**config.mk**
```make
export PLATFORM = ihp-sg13g2
export DESIGN_NAME = rpn_stack_sequencer_flat
export DESIGN_NICKNAME = d
export VERILOG_FILES = /design/src/rtl/rpn_stack_sequencer_pkg.sv /design/src/rtl/rpn_stack_sequencer_if.sv /design/src/rtl/rpn_stack_sequencer_alu.sv /design/src/rtl/rpn_stack_sequencer.sv /design/src/flat_wrapper.sv
export SDC_FILE = /design/constraint.sdc
export NUM_CORES = 1
export LEC_CHECK = 0
export ABC_AREA = 1
export BUFFER_PORTS_ARGS = -buffer_cell sg13g2_buf_4
export CORE_MARGIN = 17
export CORE_UTILIZATION = 30
export CTS_CLUSTER_DIAMETER = 30
export CTS_CLUSTER_SIZE = 6
export DETAILED_ROUTE_END_ITERATION = 7
export PLACE_DENSITY = 0.51
export SKIP_LAST_GASP = 1
export SLEW_MARGIN = 5
export SYNTH_ARGS = -nofsm -noshare
export SYNTH_HDL_FRONTEND = slang
export SYNTH_SLANG_ARGS = --single-unit
```
**constraint.sdc**
```tcl
create_clock -name clk -period 3.11 [get_ports clk]
set_input_delay 0.4665 -clock clk [delete_from_list [all_inputs] [get_ports clk]]
set_output_delay 0.4665 -clock clk [all_outputs]
set_load 0.01 [all_outputs]
```
**src/rtl/rpn_stack_sequencer_pkg.sv**
```systemverilog
// Shared opcodes, FSM state encoding and helpers for the RPN stack sequencer.
package rpn_pkg;

    localparam int DATA_W = 8;

    localparam logic [2:0] OP_PUSHI = 3'd0;
    localparam logic [2:0] OP_ADD   = 3'd1;
    localparam logic [2:0] OP_SUB   = 3'd2;
    localparam logic [2:0] OP_AND   = 3'd3;
    localparam logic [2:0] OP_OR    = 3'd4;
    localparam logic [2:0] OP_XOR   = 3'd5;
    localparam logic [2:0] OP_DUP   = 3'd6;
    localparam logic [2:0] OP_DROP  = 3'd7;

    typedef enum logic [2:0] {
        ST_IDLE,
        ST_CHECK,
        ST_POP_B,
        ST_POP_A,
        ST_EXEC,
        ST_PUSH_R,
        ST_PUSH_R2,
        ST_RESP
    } state_t;

    function automatic logic op_is_binary(input logic [2:0] op);
        return (op >= OP_ADD) && (op <= OP_XOR);
    endfunction

endpackage

```
**src/rtl/rpn_stack_sequencer_if.sv**
```systemverilog
// Command, response and stack-request signals of the RPN sequencer, bundled for port use.
interface rpn_stack_sequencer_if #(
    parameter int DEPTH = 16
) ();
    localparam int DW = $clog2(DEPTH + 1);

    // Handshakes: a command transfers on a cycle where cmd_valid & cmd_ready are both high.
    // stk_push / stk_pop are level requests held until a one-cycle stk_ack; a pop's data is
    // valid in the ack cycle. rsp_valid is a one-cycle strobe with no back-pressure.
    logic          cmd_valid;
    logic          cmd_ready;
    logic [2:0]    cmd_op;
    logic [7:0]    cmd_imm;
    logic          stk_push;
    logic          stk_pop;
    logic [7:0]    stk_wdata;
    logic [7:0]    stk_rdata;
    logic          stk_ack;
    logic          rsp_valid;
    logic [7:0]    rsp_data;
    logic          rsp_err;
    logic          flag_z;
    logic          flag_c;
    logic [DW-1:0] depth;

    modport master (
        input  cmd_valid, cmd_op, cmd_imm, stk_rdata, stk_ack,
        output cmd_ready, stk_push, stk_pop, stk_wdata,
               rsp_valid, rsp_data, rsp_err, flag_z, flag_c, depth
    );

    modport slave (
        output cmd_valid, cmd_op, cmd_imm, stk_rdata, stk_ack,
        input  cmd_ready, stk_push, stk_pop, stk_wdata,
               rsp_valid, rsp_data, rsp_err, flag_z, flag_c, depth
    );

endinterface

```
**src/rtl/rpn_stack_sequencer_alu.sv**
```systemverilog
// Combinational 8-bit ALU step; c is ADD carry-out or SUB borrow, 0 for logic ops.
module rpn_alu
    import rpn_pkg::*;
(
    input  logic [2:0] op,
    input  logic [7:0] a,
    input  logic [7:0] b,
    output logic [7:0] y,
    output logic       c
);
    logic [8:0] sum;
    logic [8:0] diff;

    always_comb begin
        sum  = {1'b0, a} + {1'b0, b};
        // bit 8 of the 9-bit difference is set exactly when a < b
        diff = {1'b0, a} - {1'b0, b};
        y    = '0;
        c    = 1'b0;
        case (op)
            OP_ADD: begin
                y = sum[7:0];
                c = sum[8];
            end
            OP_SUB: begin
                y = diff[7:0];
                c = diff[8];
            end
            OP_AND:  y = a & b;
            OP_OR:   y = a | b;
            OP_XOR:  y = a ^ b;
            default: y = '0;
        endcase
    end

endmodule

```
**src/rtl/rpn_stack_sequencer.sv**
```systemverilog
// RPN command front end: expands each opcode into stack pops/pushes around one ALU step
// and returns one response per command.
module rpn_stack_sequencer
    import rpn_pkg::*;
#(
    parameter int DEPTH   = 16,
    parameter int TIMEOUT = 64
) (
    input  logic                 clk,
    input  logic                 rst_n,
    rpn_stack_sequencer_if.master bus,
    output state_t               dbg_state
);
    localparam int DW = $clog2(DEPTH + 1);
    localparam int TW = $clog2(TIMEOUT + 1);
    localparam logic [DW-1:0] DEPTH_MAX = DW'(DEPTH);
    localparam logic [DW-1:0] DEPTH_TWO = DW'(2);
    localparam logic [TW-1:0] TMO_LAST  = TW'(TIMEOUT - 1);

    state_t        state_q;
    logic [2:0]    op_q;
    logic [7:0]    imm_q;
    logic [7:0]    a_q;
    logic [7:0]    b_q;
    logic [7:0]    res_q;
    logic          res_c_q;
    logic [DW-1:0] depth_q;
    logic [TW-1:0] tmo_q;

    logic          cmd_ready_q;
    logic          push_q;
    logic          pop_q;
    logic [7:0]    wdata_q;
    logic          rsp_valid_q;
    logic [7:0]    rsp_data_q;
    logic          rsp_err_q;
    logic          flag_z_q;
    logic          flag_c_q;

    logic [7:0]    alu_y;
    logic          alu_c;
    logic          check_ok;
    logic          tmo_hit;
    logic [7:0]    exec_res;

    rpn_alu u_alu (
        .op (op_q),
        .a  (a_q),
        .b  (b_q),
        .y  (alu_y),
        .c  (alu_c)
    );

    always_comb begin
        check_ok = 1'b0;
        if (op_is_binary(op_q)) begin
            check_ok = (depth_q >= DEPTH_TWO);
        end else begin
            case (op_q)
                OP_DUP:  check_ok = (depth_q != '0) && (depth_q < DEPTH_MAX);
                OP_DROP: check_ok = (depth_q != '0);
                default: check_ok = (depth_q < DEPTH_MAX);
            endcase
        end
    end

    // DUP and DROP both report the popped top, held in b_q.
    always_comb begin
        exec_res = b_q;
        if (op_is_binary(op_q)) begin
            exec_res = alu_y;
        end else if (op_q == OP_PUSHI) begin
            exec_res = imm_q;
        end
    end

    assign tmo_hit = (tmo_q == TMO_LAST);

    always_ff @(posedge clk or negedge rst_n) begin
        if (!rst_n) begin
            state_q     <= ST_IDLE;
            op_q        <= OP_PUSHI;
            imm_q       <= '0;
            a_q         <= '0;
            b_q         <= '0;
            res_q       <= '0;
            res_c_q     <= 1'b0;
            depth_q     <= '0;
            tmo_q       <= '0;
            cmd_ready_q <= 1'b1;
            push_q      <= 1'b0;
            pop_q       <= 1'b0;
            wdata_q     <= '0;
            rsp_valid_q <= 1'b0;
            rsp_data_q  <= '0;
            rsp_err_q   <= 1'b0;
            flag_z_q    <= 1'b0;
            flag_c_q    <= 1'b0;
        end else begin
            rsp_valid_q <= 1'b0;
            case (state_q)
                ST_IDLE: begin
                    if (bus.cmd_valid && cmd_ready_q) begin
                        op_q        <= bus.cmd_op;
                        imm_q       <= bus.cmd_imm;
                        cmd_ready_q <= 1'b0;
                        state_q     <= ST_CHECK;
                    end
                end
                ST_CHECK: begin
                    if (!check_ok) begin
                        state_q     <= ST_RESP;
                        rsp_valid_q <= 1'b1;
                        rsp_err_q   <= 1'b1;
                        rsp_data_q  <= '0;
                    end else if (op_q == OP_PUSHI) begin
                        state_q <= ST_EXEC;
                    end else begin
                        state_q <= ST_POP_B;
                        pop_q   <= 1'b1;
                        tmo_q   <= '0;
                    end
                end
                ST_POP_B: begin
                    if (bus.stk_ack) begin
                        b_q     <= bus.stk_rdata;
                        depth_q <= depth_q - DW'(1);
                        tmo_q   <= '0;
                        if (op_is_binary(op_q)) begin
                            state_q <= ST_POP_A;
                        end else begin
                            pop_q   <= 1'b0;
                            state_q <= ST_EXEC;
                        end
                    end else if (tmo_hit) begin
                        pop_q       <= 1'b0;
                        state_q     <= ST_RESP;
                        rsp_valid_q <= 1'b1;
                        rsp_err_q   <= 1'b1;
                        rsp_data_q  <= '0;
                    end else begin
                        tmo_q <= tmo_q + TW'(1);
                    end
                end
                ST_POP_A: begin
                    if (bus.stk_ack) begin
                        a_q     <= bus.stk_rdata;
                        depth_q <= depth_q - DW'(1);
                        pop_q   <= 1'b0;
                        state_q <= ST_EXEC;
                    end else if (tmo_hit) begin
                        pop_q       <= 1'b0;
                        state_q     <= ST_RESP;
                        rsp_valid_q <= 1'b1;
                        rsp_err_q   <= 1'b1;
                        rsp_data_q  <= '0;
                    end else begin
                        tmo_q <= tmo_q + TW'(1);
                    end
                end
                ST_EXEC: begin
                    res_q   <= exec_res;
                    res_c_q <= alu_c;
                    if (op_q == OP_DROP) begin
                        state_q     <= ST_RESP;
                        rsp_valid_q <= 1'b1;
                        rsp_err_q   <= 1'b0;
                        rsp_data_q  <= exec_res;
                    end else begin
                        push_q  <= 1'b1;
                        wdata_q <= exec_res;
                        tmo_q   <= '0;
                        state_q <= ST_PUSH_R;
                    end
                end
                ST_PUSH_R, ST_PUSH_R2: begin
                    if (bus.stk_ack) begin
                        depth_q <= depth_q + DW'(1);
                        tmo_q   <= '0;
                        if (state_q == ST_PUSH_R && op_q == OP_DUP) begin
                            state_q <= ST_PUSH_R2;
                        end else begin
                            push_q      <= 1'b0;
                            state_q     <= ST_RESP;
                            rsp_valid_q <= 1'b1;
                            rsp_err_q   <= 1'b0;
                            rsp_data_q  <= res_q;
                            // flags reflect only arithmetic/logic ops that fully completed
                            if (op_is_binary(op_q)) begin
                                flag_z_q <= (res_q == 8'd0);
                                flag_c_q <= res_c_q;
                            end
                        end
                    end else if (tmo_hit) begin
                        push_q      <= 1'b0;
                        state_q     <= ST_RESP;
                        rsp_valid_q <= 1'b1;
                        rsp_err_q   <= 1'b1;
                        rsp_data_q  <= '0;
                    end else begin
                        tmo_q <= tmo_q + TW'(1);
                    end
                end
                ST_RESP: begin
                    cmd_ready_q <= 1'b1;
                    state_q     <= ST_IDLE;
                end
                default: begin
                    state_q     <= ST_IDLE;
                    cmd_ready_q <= 1'b1;
                    push_q      <= 1'b0;
                    pop_q       <= 1'b0;
                end
            endcase
        end
    end

    assign bus.cmd_ready = cmd_ready_q;
    assign bus.stk_push  = push_q;
    assign bus.stk_pop   = pop_q;
    assign bus.stk_wdata = wdata_q;
    assign bus.rsp_valid = rsp_valid_q;
    assign bus.rsp_data  = rsp_data_q;
    assign bus.rsp_err   = rsp_err_q;
    assign bus.flag_z    = flag_z_q;
    assign bus.flag_c    = flag_c_q;
    assign bus.depth     = depth_q;
    assign dbg_state     = state_q;

endmodule

```
**src/flat_wrapper.sv**
```systemverilog
// flat-port wrapper written by rule: the top's interface ports become plain ports
module rpn_stack_sequencer_flat import rpn_pkg::*;
#(
    parameter int DEPTH   = 16,
    parameter int TIMEOUT = 64
)
  (clk, rst_n, dbg_state, bus_cmd_valid, bus_cmd_op, bus_cmd_imm, bus_stk_rdata, bus_stk_ack, bus_cmd_ready, bus_stk_push, bus_stk_pop, bus_stk_wdata, bus_rsp_valid, bus_rsp_data, bus_rsp_err, bus_flag_z, bus_flag_c, bus_depth);
  rpn_stack_sequencer_if #(.DEPTH(DEPTH)) bus_i ();
  input  logic clk;
  input  logic rst_n;
  output state_t dbg_state;
  input wire logic [$bits(bus_i.cmd_valid)-1:0] bus_cmd_valid;
  input wire logic [$bits(bus_i.cmd_op)-1:0] bus_cmd_op;
  input wire logic [$bits(bus_i.cmd_imm)-1:0] bus_cmd_imm;
  input wire logic [$bits(bus_i.stk_rdata)-1:0] bus_stk_rdata;
  input wire logic [$bits(bus_i.stk_ack)-1:0] bus_stk_ack;
  output wire logic [$bits(bus_i.cmd_ready)-1:0] bus_cmd_ready;
  output wire logic [$bits(bus_i.stk_push)-1:0] bus_stk_push;
  output wire logic [$bits(bus_i.stk_pop)-1:0] bus_stk_pop;
  output wire logic [$bits(bus_i.stk_wdata)-1:0] bus_stk_wdata;
  output wire logic [$bits(bus_i.rsp_valid)-1:0] bus_rsp_valid;
  output wire logic [$bits(bus_i.rsp_data)-1:0] bus_rsp_data;
  output wire logic [$bits(bus_i.rsp_err)-1:0] bus_rsp_err;
  output wire logic [$bits(bus_i.flag_z)-1:0] bus_flag_z;
  output wire logic [$bits(bus_i.flag_c)-1:0] bus_flag_c;
  output wire logic [$bits(bus_i.depth)-1:0] bus_depth;
  assign bus_i.cmd_valid = bus_cmd_valid;
  assign bus_i.cmd_op = bus_cmd_op;
  assign bus_i.cmd_imm = bus_cmd_imm;
  assign bus_i.stk_rdata = bus_stk_rdata;
  assign bus_i.stk_ack = bus_stk_ack;
  assign bus_cmd_ready = bus_i.cmd_ready;
  assign bus_stk_push = bus_i.stk_push;
  assign bus_stk_pop = bus_i.stk_pop;
  assign bus_stk_wdata = bus_i.stk_wdata;
  assign bus_rsp_valid = bus_i.rsp_valid;
  assign bus_rsp_data = bus_i.rsp_data;
  assign bus_rsp_err = bus_i.rsp_err;
  assign bus_flag_z = bus_i.flag_z;
  assign bus_flag_c = bus_i.flag_c;
  assign bus_depth = bus_i.depth;
  rpn_stack_sequencer #(.DEPTH(DEPTH), .TIMEOUT(TIMEOUT)) u_core (.clk(clk), .rst_n(rst_n), .bus(bus_i), .dbg_state(dbg_state));
endmodule
```
==> out/qor.yml, run 1 <==
timing:
  relSlewSlack_pct: 76.7
  slew_viol_final: 0
  drv_fanout: 1
  finalHoldViolCount: 0
  period_share_pct: 53.2
  fin_worst_skew_ns: 0.0187
  fin_crit_ns: 1.65
  fmax_mhz: 605
  fin_tns_setup_ns: 0
  worst_pin_slew_ns: 0.585
  rsz0062_at_grt: "false"
  setup_viol: 0
floorplanning:
  start_util_pct: 30.5
  die-area_mm2: 0.0380
  io_pins: 54
  die_h_um: 195
  die-width_um: 195
  well_tap_count: 0
  placementRows: 42
  core_area_mm2: 0.0255
cells_and_area:
  design_area_mm2: 0.00934
  fin_util_pct: 36.7
  drive_gt1_share_pct: 20.9
  diodes: 0
  nets: 627
  area_growth_pct: 20.2
placement:
  portBuffers: 53
  hpwlAfterDp_um: 12700
  place_area_mm2: 0.00856
  gp_congestion: 0.492
cts:
  cts_setup_buffers: 0
  cts_tree: "done"
  cts-htree-levels: 4
  cts_buffers: 17
  clkSlewWorstSetupHoldPaths_ns: 0.03
  cts_hold_buf: 0
  cts.sinks: 74
  root_buffer: "buf_8"
  clock_latency_ns: 0.31
  clockBufferDepth: 2
  cts_resized: 0
critical_path:
  slowest_delay_ns: 0.29
  cp.required_ns: 3.30
  worstPathCellList: "nor2_2 -> inv_1 -> nor2_1 -> inv_1 -> nor2_1 -> nor4_1 -> nand2_1 -> buf_1 -> inv_1 -> nand2_2 -> a21o_1"
  end_kind: "flop"
  path_max_fanout: 8
  start_kind: "flop"
  crit_arrival_ns: 1.84
  slowest_stage: "dfrbpq_1"
  crit_top_cell: "inv_1"
  path_class: "flop to flop"
outcome:
  violations: "fanout limit"
  outcome: "finished, violations left"
power:
  cellLeakagePower_uw: 1.06
  power_uw: 5070
  ir_drop_uv: 7790
  p_per_area_mw_per_mm2: 543
logic_synthesis:
  synth_area_per_cell_um2: 14.8
  syn_nets: 547
  muxShareOfSynthArea_pct: 5.39
  yosys.area_share.xor_xnor_pct: 1.49
  synth-simple-area-share_pct: 26.4
  syn_area_mm2: 0.00777
  synth-compound-area-share_pct: 12.4
  ys_ff_latch: 74
  synthTopCellsByArea: "dfrbpq_1, nand2_1, mux2_1"
  synthTopCellsByCount: "dfrbpq_1, inv_1, nand2_1, nor2_1, o21ai_1"
  synthDistinctLibCells: 31
  synth_top_area_share_pct: 46.6
  synth_comb_area_leader: "simple AND/OR/NAND/NOR gates"
  ys_seq_area_share_pct: 46.6
  netlist_instances: 524
  post-synth-top-count-cell: "dfrbpq_1"
  yosysTopAreaCell: "dfrbpq_1"
  ys_warn_count: 1
  synth_ff_type: "dfrbpq_1"
global_routing:
  grt_first_pass_wirelength_um: 25700
  grt_pass1_vias: 3883
  grt_start_max_net_pins: 17
  antenna_found_initial: 0
  grt_overflow: 0
  track_usage_pct: 5.94
worst_hold_path:
  hold_class: "flop to flop"
run:
  cap_violations: 0
detailed_routing:
  totalWireLength_um: 16100
  first_pass_iters: 4
  drt-initial-drc-count: 203
  route.detailed.drc: 0
  viasPerCell: 6.13
  num_vias: 3724
  avgRoutedWirePerCell_um: 26.5
  antenna_left: 0
[sequential cells by signal, summed over array words and instances, names as in the netlist]
signal	flops
u_core.res_c_q	1
u_core.bus.cmd_ready	1
u_core.tmo_q	7
u_core.bus.rsp_data	8
u_core.bus.flag_c	1
u_core.dbg_state	3
u_core.bus.flag_z	1
u_core.bus.rsp_err	1
u_core.res_q	8
u_core.bus.depth	5
u_core.b_q	8
u_core.op_q	3
u_core.imm_q	8
u_core.a_q	8
u_core.bus.stk_push	1
u_core.bus.stk_pop	1
u_core.bus.rsp_valid	1
u_core.bus.stk_wdata	8
[power breakdown]
group | internal (uW) | switching [uW] | total (uW)
sequential | 1880 | 233 | 2110
combinational | 787 | 1070 | 1850
clock | 776 | 331 | 1110
[through the flow]
step	setup WS [ns]	hold WS (ns)	std cells
floorplan	1.73	0.266	524
finish	1.46	0.293	608
global route	1.22	0.310	608
CTS	1.41	0.293	608
detailed placement	1.41	0.283	585
global placement	1.37	0.280	585
[worst max-delay path: cells and delay by family (launching register included)]
kind                   cells  cell delay (ns)
AOI/OAI and AO/OA          1             0.14
buffers and inverters      4             0.41
DFF                        1             0.29
and+or+nand+nor            6             0.70
[final cells by class]
type                       instances  area (um^2)
multi-input combinational        357         3550
inverter                          78          446
sequential                        74         3630
clock buffer                      17          749
fill                            1639        16100
timing repair buffer              76          936
clock inverter                     6         32.7
[routing by layer]
layer   global-route usage, %  vias up  wire [um]
Metal1                      -     1956          -
Metal2                   15.1     1682       8560
Metal3                   9.21       84       7040
Metal4                  0.151        2        525
Metal5                      0        -         10
[final timing paths]
| path | start | cells past startpoint | slack [ns] | endpoint |
|---|---|---|---|---|
| setup reg to reg | u_core.dbg_state[1] | 11 | 1.46 | u_core.bus.rsp_data[3] |
| hold reg to reg | u_core.bus.stk_pop | 2 | 0.29 | u_core.bus.stk_pop |
| max in group asynchronous | rst_n | 4 | 1.95 | u_core.imm_q[2] |
| setup / recovery | u_core.dbg_state[1] | 11 | 1.46 | u_core.bus.rsp_data[3] |
| min in group asynchronous | rst_n | 1 | 0.38 | u_core.a_q[5] |
| hold / removal | u_core.bus.stk_pop | 2 | 0.29 | u_core.bus.stk_pop |
[cell families (layout without fill, tap and decap cells)]
| group | count (synthesis) | count (layout) |
|---|---|---|
| AO/OA/AOI/OAI | 95 | 95 |
| XOR/XNOR | 8 | 8 |
| buffers and inverters | 93 | 177 |
| flip-flops | 74 | 74 |
| multiplexers | 23 | 23 |
| AND/OR/NAND/NOR | 231 | 231 |
[layout by cell type (no fill, tap or decap), types with 2 or more instances in the layout]
master and n:
a21o_1 7, a21oi_1 27, a221oi_1 9, a22oi_1 11
buf_1 23, buf_16 16, buf_4 53, dfrbpq_1 74
inv_1 78, inv_2 3, inv_4 3, mux2_1 22
nand2_1 63, nand2_2 33, nand2b_1 14, nand3_1 31
nand3b_1 3, nand4_1 11, nor2_1 44, nor2_2 9
nor2b_1 2, nor2b_2 3, nor3_1 10, nor3_2 4
nor4_1 3, o21ai_1 40, xnor2_1 7
Note: power is estimated with default switching activity, not from simulation.
==> inputs of run 2 (changes only) <==
--- a/config.mk
+++ b/config.mk
@@ -12,7 +12,7 @@
 export CTS_CLUSTER_DIAMETER = 30
 export CTS_CLUSTER_SIZE = 6
 export DETAILED_ROUTE_END_ITERATION = 7
-export PLACE_DENSITY = 0.51
+export PLACE_DENSITY = 0.53
 export SKIP_LAST_GASP = 1
 export SLEW_MARGIN = 5
 export SYNTH_ARGS = -nofsm -noshare
==> constraint.sdc (replaced) <==
create_clock -name clk -period 1.5 [get_ports clk]
set_input_delay 0.225 -clock clk [delete_from_list [all_inputs] [get_ports clk]]
set_output_delay 0.225 -clock clk [all_outputs]
set_load 0.01 [all_outputs]
==> run 2 against run 1 <==
  * Sequential share of layout area shrank 2.0 points
  * Combinational power grew 140%
  * Via count grew 6.7%
  * Wire length grew 5.4%
  * Sequential power grew 110%
  * Critical path type unchanged
  * Final cell count grew 9.5%
  * Global-route usage grew 0.22 points
  * The run still ends with fanout limit unresolved
  * Non-clock buffer count grew 58
  * Cell area grew 5.8%
  * Critical path depth grew 9
==> out/qor.yml, run 2 (synthesis gave the netlist of run 1 again) <==
cts:
  clkSlewWorstSetupHoldPaths_ns: 0.03  # about the same
  cts-htree-levels: 4  # unchanged
  cts_hold_buf: 0  # unchanged
  clockBufferDepth: 2  # unchanged
  clock_latency_ns: 0.30  # about the same
  cts_tree: "done"
  root_buffer: "buf_8"
  cts.sinks: 74  # unchanged
  cts_buffers: 17  # unchanged
critical_path:
  r2r_end: "u_core.bus.rsp_data[6]"
  cp.required_ns: 1.68  # -1.62 ns
  critPathCapture: "u_core.bus.rsp_data[6]"
  start_kind: "flop"
  startpoint: "u_core.a_q[1]"
  rr_worst_depth: 20  # +9
  reg2reg_slack_ns: 0.06  # -1.39 ns
  r2r-start: "u_core.a_q[1]"
  end_kind: "flop"
  path_class: "flop to flop"
  path_max_fanout: 4  # -4
  crit_arrival_ns: 1.62  # -0.22 ns
timing:
  relSlewSlack_pct: 88.8  # +12 points
  slew_viol_final: 0  # unchanged
  setup_viol: 0  # unchanged
  fin_crit_ns: 1.44  # -0.216 ns
  drv_fanout: 1  # unchanged
  rsz0062_at_grt: "true"
  worst_pin_slew_ns: 0.280  # -0.306 ns
  fin_ws_ns: 0.0633  # -1.39 ns
  fin_tns_setup_ns: 0  # unchanged
  fin_worst_skew_ns: 0.00479  # -0.0139 ns
  fmax_mhz: 696  # +15%
  finalHoldViolCount: 0  # unchanged
  period_share_pct: 95.8  # +43 points
global_routing:
  antenna_found_initial: 0  # unchanged
  track_usage_pct: 6.16  # +0.22 points
  grt_first_pass_wirelength_um: 26800  # +4.2%
  grt_overflow: 0  # unchanged
  grt_pass1_vias: 4066  # +4.7%
  grt_start_max_net_pins: 17  # unchanged
cells_and_area:
  layout_commonest_cell: "inv_1"
  diodes: 0  # unchanged
  area_growth_pct: 27.1
  nets: 685  # +9.3%
  drive_gt1_share_pct: 24.2  # +3.3 points
  final-instance-count-excl-fill: 666  # +9.5%
  most-common-layout-cells: "inv_1, buf_1, dfrbpq_1, nand2_1, buf_4"
  fill_cells: 1664  # +1.5%
placement:
  gp_congestion: 0.487  # -0.96%
  hpwlAfterDp_um: 13200  # +3.7%
  portBuffers: 53  # unchanged
  pre_cts_ws_ns: -0.000864  # -1.41 ns
  dpl.cell_count: 622  # +6.3%
detailed_routing:
  drt-initial-drc-count: 274  # +35%
  avgRoutedWirePerCell_um: 25.5  # -3.8%
  route.detailed.drc: 0  # unchanged
  antenna_left: 0  # unchanged
  viasPerCell: 5.97  # -2.6%
  totalWireLength_um: 17000  # +5.4%
  num_vias: 3974  # +6.7%
  first_pass_iters: 4  # unchanged
run:
  cap_violations: 0  # unchanged
floorplanning:
  placementRows: 42  # unchanged
  start_util_pct: 30.5  # unchanged
  core_area_mm2: 0.0255  # unchanged
  io_pins: 54  # unchanged
  die_h_um: 195  # unchanged
  die-area_mm2: 0.0380  # unchanged
  well_tap_count: 0  # unchanged
  die-width_um: 195  # unchanged
power:
  ir_drop_uv: 23700  # +200%
  p_per_area_mw_per_mm2: 1110  # +100%
  cellLeakagePower_uw: 1.02  # -3.7%
outcome:
  outcome: "finished, violations left"
  violations: "fanout limit"
worst_hold_path:
  hold_class: "primary input to flop"
[run 2: report_power, final]
part           switching, uW  total, uW  internal (uW)
clock network            694       2300           1610
registers                420       4340           3920
logic                   2430       4350           1910
total                   3550      11000           7430
[run 2: how the worst min path moves through the flow]
stage	from	depth (start not counted)	end	slack, ns
floorplan	u_core.tmo_q[4]	2	u_core.tmo_q[4]	0.27
global placement	u_core.tmo_q[4]	2	u_core.tmo_q[4]	0.28
detailed placement	u_core.tmo_q[4]	2	u_core.tmo_q[4]	0.28
CTS	bus_stk_rdata[2]	3	u_core.b_q[2]	0.07
global route	bus_stk_rdata[4]	3	u_core.b_q[4]	0.07
finish	bus_stk_rdata[4]	3	u_core.b_q[4]	0.09
[run 2: cell type report]
| type | instances | area, um^2 | share of cell area, % |
|---|---|---|---|
| Multi-Input combinational cell | 357 | 3620 | 36.6 |
| Timing Repair Buffer | 134 | 1390 | 14.1 |
| Clock inverter | 6 | 32.7 | 0.331 |
| Clock buffer | 17 | 749 | 7.58 |
| Sequential cell | 74 | 3640 | 36.8 |
| Inverter | 78 | 448 | 4.54 |
[run 2: per-layer routing]
metal   wire [um]  vias to the layer above  global-route usage (%)  part of all wire (%)
Metal1          -                     2073                       -                     -
Metal4        644                        0                   0.232                   3.8
Metal2       8880                     1786                    15.4                    52
Metal5          0                        -                       0                     0
Metal3       7490                      115                    9.72                    44
[run 2: stage by stage]
step                util (%)  area [um^2]  hold slack, ns  total power [uW]
floorplan                  -         7770           0.266              7020
global placement        34.8         8860           0.283              8420
detailed placement      34.8         8860           0.283              8500
finish                  38.8         9880          0.0944             11000
global route            38.8         9880          0.0719             11700
CTS                     37.9         9650          0.0747             10800
[run 2: what timing repair did]
| item | CTS | global route |
|---|---|---|
| setup buffers | 0 | 21 |
| pin swaps | 0 | 14 |
| resized for setup | 3 | 21 |
| endpoints found under the setup margin | 1 | 25 |
[run 2: critical path, cell delays in order, from the launching register on]
cell and delay [ns]:
dfrbpq_2 0.20, nor2_2 0.08, inv_2 0.04, nand2_2 0.04
nand2_2 0.06, nand2_2 0.04, nand2_2 0.06, nand2_2 0.04
nand2_2 0.05, nand2_2 0.04, nand2_2 0.06, nand2_2 0.04
nand2_2 0.07, nand2_2 0.05, nand2_2 0.04, nand3_1 0.04
nand3b_1 0.16, nand2_2 0.07, nand2_2 0.05, nand2_1 0.03
nand2_1 0.04
==> inputs of run 3 (changes only) <==
--- a/config.mk
+++ b/config.mk
@@ -9,6 +9,7 @@
 export BUFFER_PORTS_ARGS = -buffer_cell sg13g2_buf_4
 export CORE_MARGIN = 17
 export CORE_UTILIZATION = 30
+export CTS_BUF_LIST = sg13g2_buf_4 sg13g2_buf_8
 export CTS_CLUSTER_DIAMETER = 30
 export CTS_CLUSTER_SIZE = 6
 export DETAILED_ROUTE_END_ITERATION = 7
==> run 3 against run 2 <==
  * The run still ends with fanout limit unresolved
  * Wire length fell by 1.2%
  * Clock power fell by 40%
  * Cell area down 4.0%
  * Largest cell class unchanged
  * Core utilization is 1.6 points lower
  * Critical path depth unchanged
  * Die area unchanged
  * Worst hold slack better by 0.071 ns
==> out/qor.yml, run 3 (synthesis gave the netlist of run 1 again) <==
detailed_routing:
  drt-initial-drc-count: 280  # +2.2%
  wl_metal3_um: 7450  # -0.53%
  totalWireLength_um: 16800  # -1.2%
  num_vias: 3961  # -0.33%
  wl_metal4_um: 815  # +27%
  avgRoutedWirePerCell_um: 25.4  # -0.63%
  first_pass_iters: 4  # unchanged
  maxUsedRoutingLayer: "Metal5"
  antenna_left: 0  # unchanged
  drt-metal2-wl_um: 8480  # -4.5%
  viasPerCell: 5.98  # +0.28%
  route.detailed.drc: 0  # unchanged
global_routing:
  antenna_found_initial: 0  # unchanged
  grt_first_pass_wirelength_um: 26600  # -0.59%
  track_usage_pct: 6.10  # -0.061 points
  grt_start_max_net_pins: 17  # unchanged
  grt_pass1_vias: 4070  # +0.098%
  grt_overflow: 0  # unchanged
floorplanning:
  die_h_um: 195  # unchanged
  die-area_mm2: 0.0380  # unchanged
  core_area_mm2: 0.0255  # unchanged
  io_pins: 54  # unchanged
  die-width_um: 195  # unchanged
  placementRows: 42  # unchanged
  well_tap_count: 0  # unchanged
  start_util_pct: 30.5  # unchanged
cts:
  clockBufferDepth: 2  # unchanged
  clock_latency_ns: 0.23  # -0.07 ns
  root_buffer: "buf_8"
  cts_buffers: 17  # unchanged
  clkSlewWorstSetupHoldPaths_ns: 0.03  # about the same
  cts_hold_buf: 0  # unchanged
  cts-htree-levels: 4  # unchanged
  cts.sinks: 74  # unchanged
  cts_tree: "done"
timing:
  drv_fanout: 1  # unchanged
  finalHoldViolCount: 0  # unchanged
  relSlewSlack_pct: 89.0  # +0.16 points
  rsz0062_at_grt: "true"
  fin_worst_skew_ns: 0.00588  # +0.00110 ns
  fin_crit_ns: 1.44  # -0.000925 ns
  slew_viol_final: 0  # unchanged
  setup_viol: 0  # unchanged
  fmax_mhz: 696  # about the same
  period_share_pct: 95.7  # about the same
  fin_ws_ns: 0.0642  # +0.000925 ns
  worst_pin_slew_ns: 0.276  # -0.00399 ns
placement:
  pre_cts_ws_ns: -0.000864  # unchanged
  place_area_mm2: 0.00886  # unchanged
  hpwlAfterDp_um: 13200  # unchanged
  gp_congestion: 0.487  # unchanged
  portBuffers: 53  # unchanged
cells_and_area:
  design_area_mm2: 0.00949  # -4.0%
  diodes: 0  # unchanged
  most-common-layout-cells: "inv_1, dfrbpq_1, buf_1, nand2_1, buf_4"
  fin_util_pct: 37.3  # -1.6 points
  seq_area_mm2: 0.00364  # about the same
  nets: 681  # -0.58%
  fill_cells: 1689  # +1.5%
  area_growth_pct: 22.0
  drive_gt1_share_pct: 23.4  # -0.76 points
  multi_input_area_mm2: 0.00361  # -0.35%
  layout_commonest_cell: "inv_1"
critical_path:
  crit_arrival_ns: 1.55  # -0.07 ns
  cp.required_ns: 1.61  # -0.07 ns
  slowest_delay_ns: 0.20  # about the same
  worstPathCellList: "nor2_2 -> inv_2 -> nand2_2 -> nand2_2 -> nand2_2 -> nand2_2 -> nand2_2 -> nand2_2 -> nand2_2 -> nand2_2 -> nand2_2 -> nand2_2 -> nand2_2 -> nand2_2 -> nand3_1 -> nand3b_1 -> nand2_2 -> nand2_2 -> nand2_1 -> nand2_1"
  path_class: "flop to flop"
  crit_top_cell: "nand2_2"
  start_kind: "flop"
  slowest_stage: "dfrbpq_2"
  end_kind: "flop"
  path_max_fanout: 4  # unchanged
outcome:
  violations: "fanout limit"
  outcome: "finished, violations left"
power:
  ir_drop_uv: 24000  # +1.2%
  p_per_area_mw_per_mm2: 1050  # -5.1%
  cellLeakagePower_uw: 1.04  # +1.4%
run:
  cap_violations: 0  # unchanged
worst_hold_path:
  hold_class: "primary input to flop"
[run 3: repair_timing]
item	in CTS	in global routing
cloned	0	0
setup buffers	0	17
setup endpoints to repair	1	23
hold endpoints to repair	0	0
gates resized for setup	3	15
pin swaps	0	12
[run 3: cell type report]
| type | instances | share of cell area, % |
|---|---|---|
| clock buffers | 17 | 4.23 |
| clock inverters | 6 | 0.344 |
| inverters | 78 | 4.71 |
| multi-input cells | 357 | 38.0 |
| flip-flops and latches | 74 | 38.3 |
| repair buffers | 130 | 14.4 |
[run 3: final timing paths]
path | startpoint | to | slack, ns | depth (start not counted)
max in group asynchronous | rst_n | u_core.tmo_q[6] | 0.85 | 3
max reg2reg | u_core.a_q[1] | u_core.bus.rsp_data[6] | 0.06 | 20
min reg2reg | u_core.bus.rsp_data[0] | u_core.bus.rsp_data[0] | 0.29 | 2
min in group asynchronous | rst_n | u_core.b_q[3] | 0.21 | 1
max | u_core.a_q[1] | u_core.bus.rsp_data[6] | 0.06 | 20
min | bus_stk_rdata[4] | u_core.b_q[4] | 0.17 | 3
[run 3: routing by layer]
metal / up-vias / global-route usage [%]
Metal5: - / 0
Metal3: 112 / 9.58
Metal2: 1778 / 15.2
Metal4: 6 / 0.291
Metal1: 2065 / -
[run 3: worst max-delay path: cells and delay by family, from the launching register on]
kind                   cells  cell delay, ns
AND/OR/NAND/NOR           19            1.07
flip-flops                 1            0.20
buffers and inverters      1            0.04
[run 3: report_power, final]
group / switching [uW] / internal [uW]
sequential: 424 / 3910
clock: 549 / 836
combinational: 2400 / 1890
[run 3: stage by stage]
step / cells / hold WS [ns] / setup TNS (ns) / power, uW
3_5_place_dp: 622 / 0.283 / -0.000864 / 8500
6_report: 662 / 0.165 / 0 / 10000
2_1_floorplan: 524 / 0.266 / 0 / 7020
5_1_grt: 662 / 0.142 / -0.232 / 10700
3_3_place_gp: 622 / 0.283 / 0 / 8420
4_1_cts: 645 / 0.142 / 0 / 9930
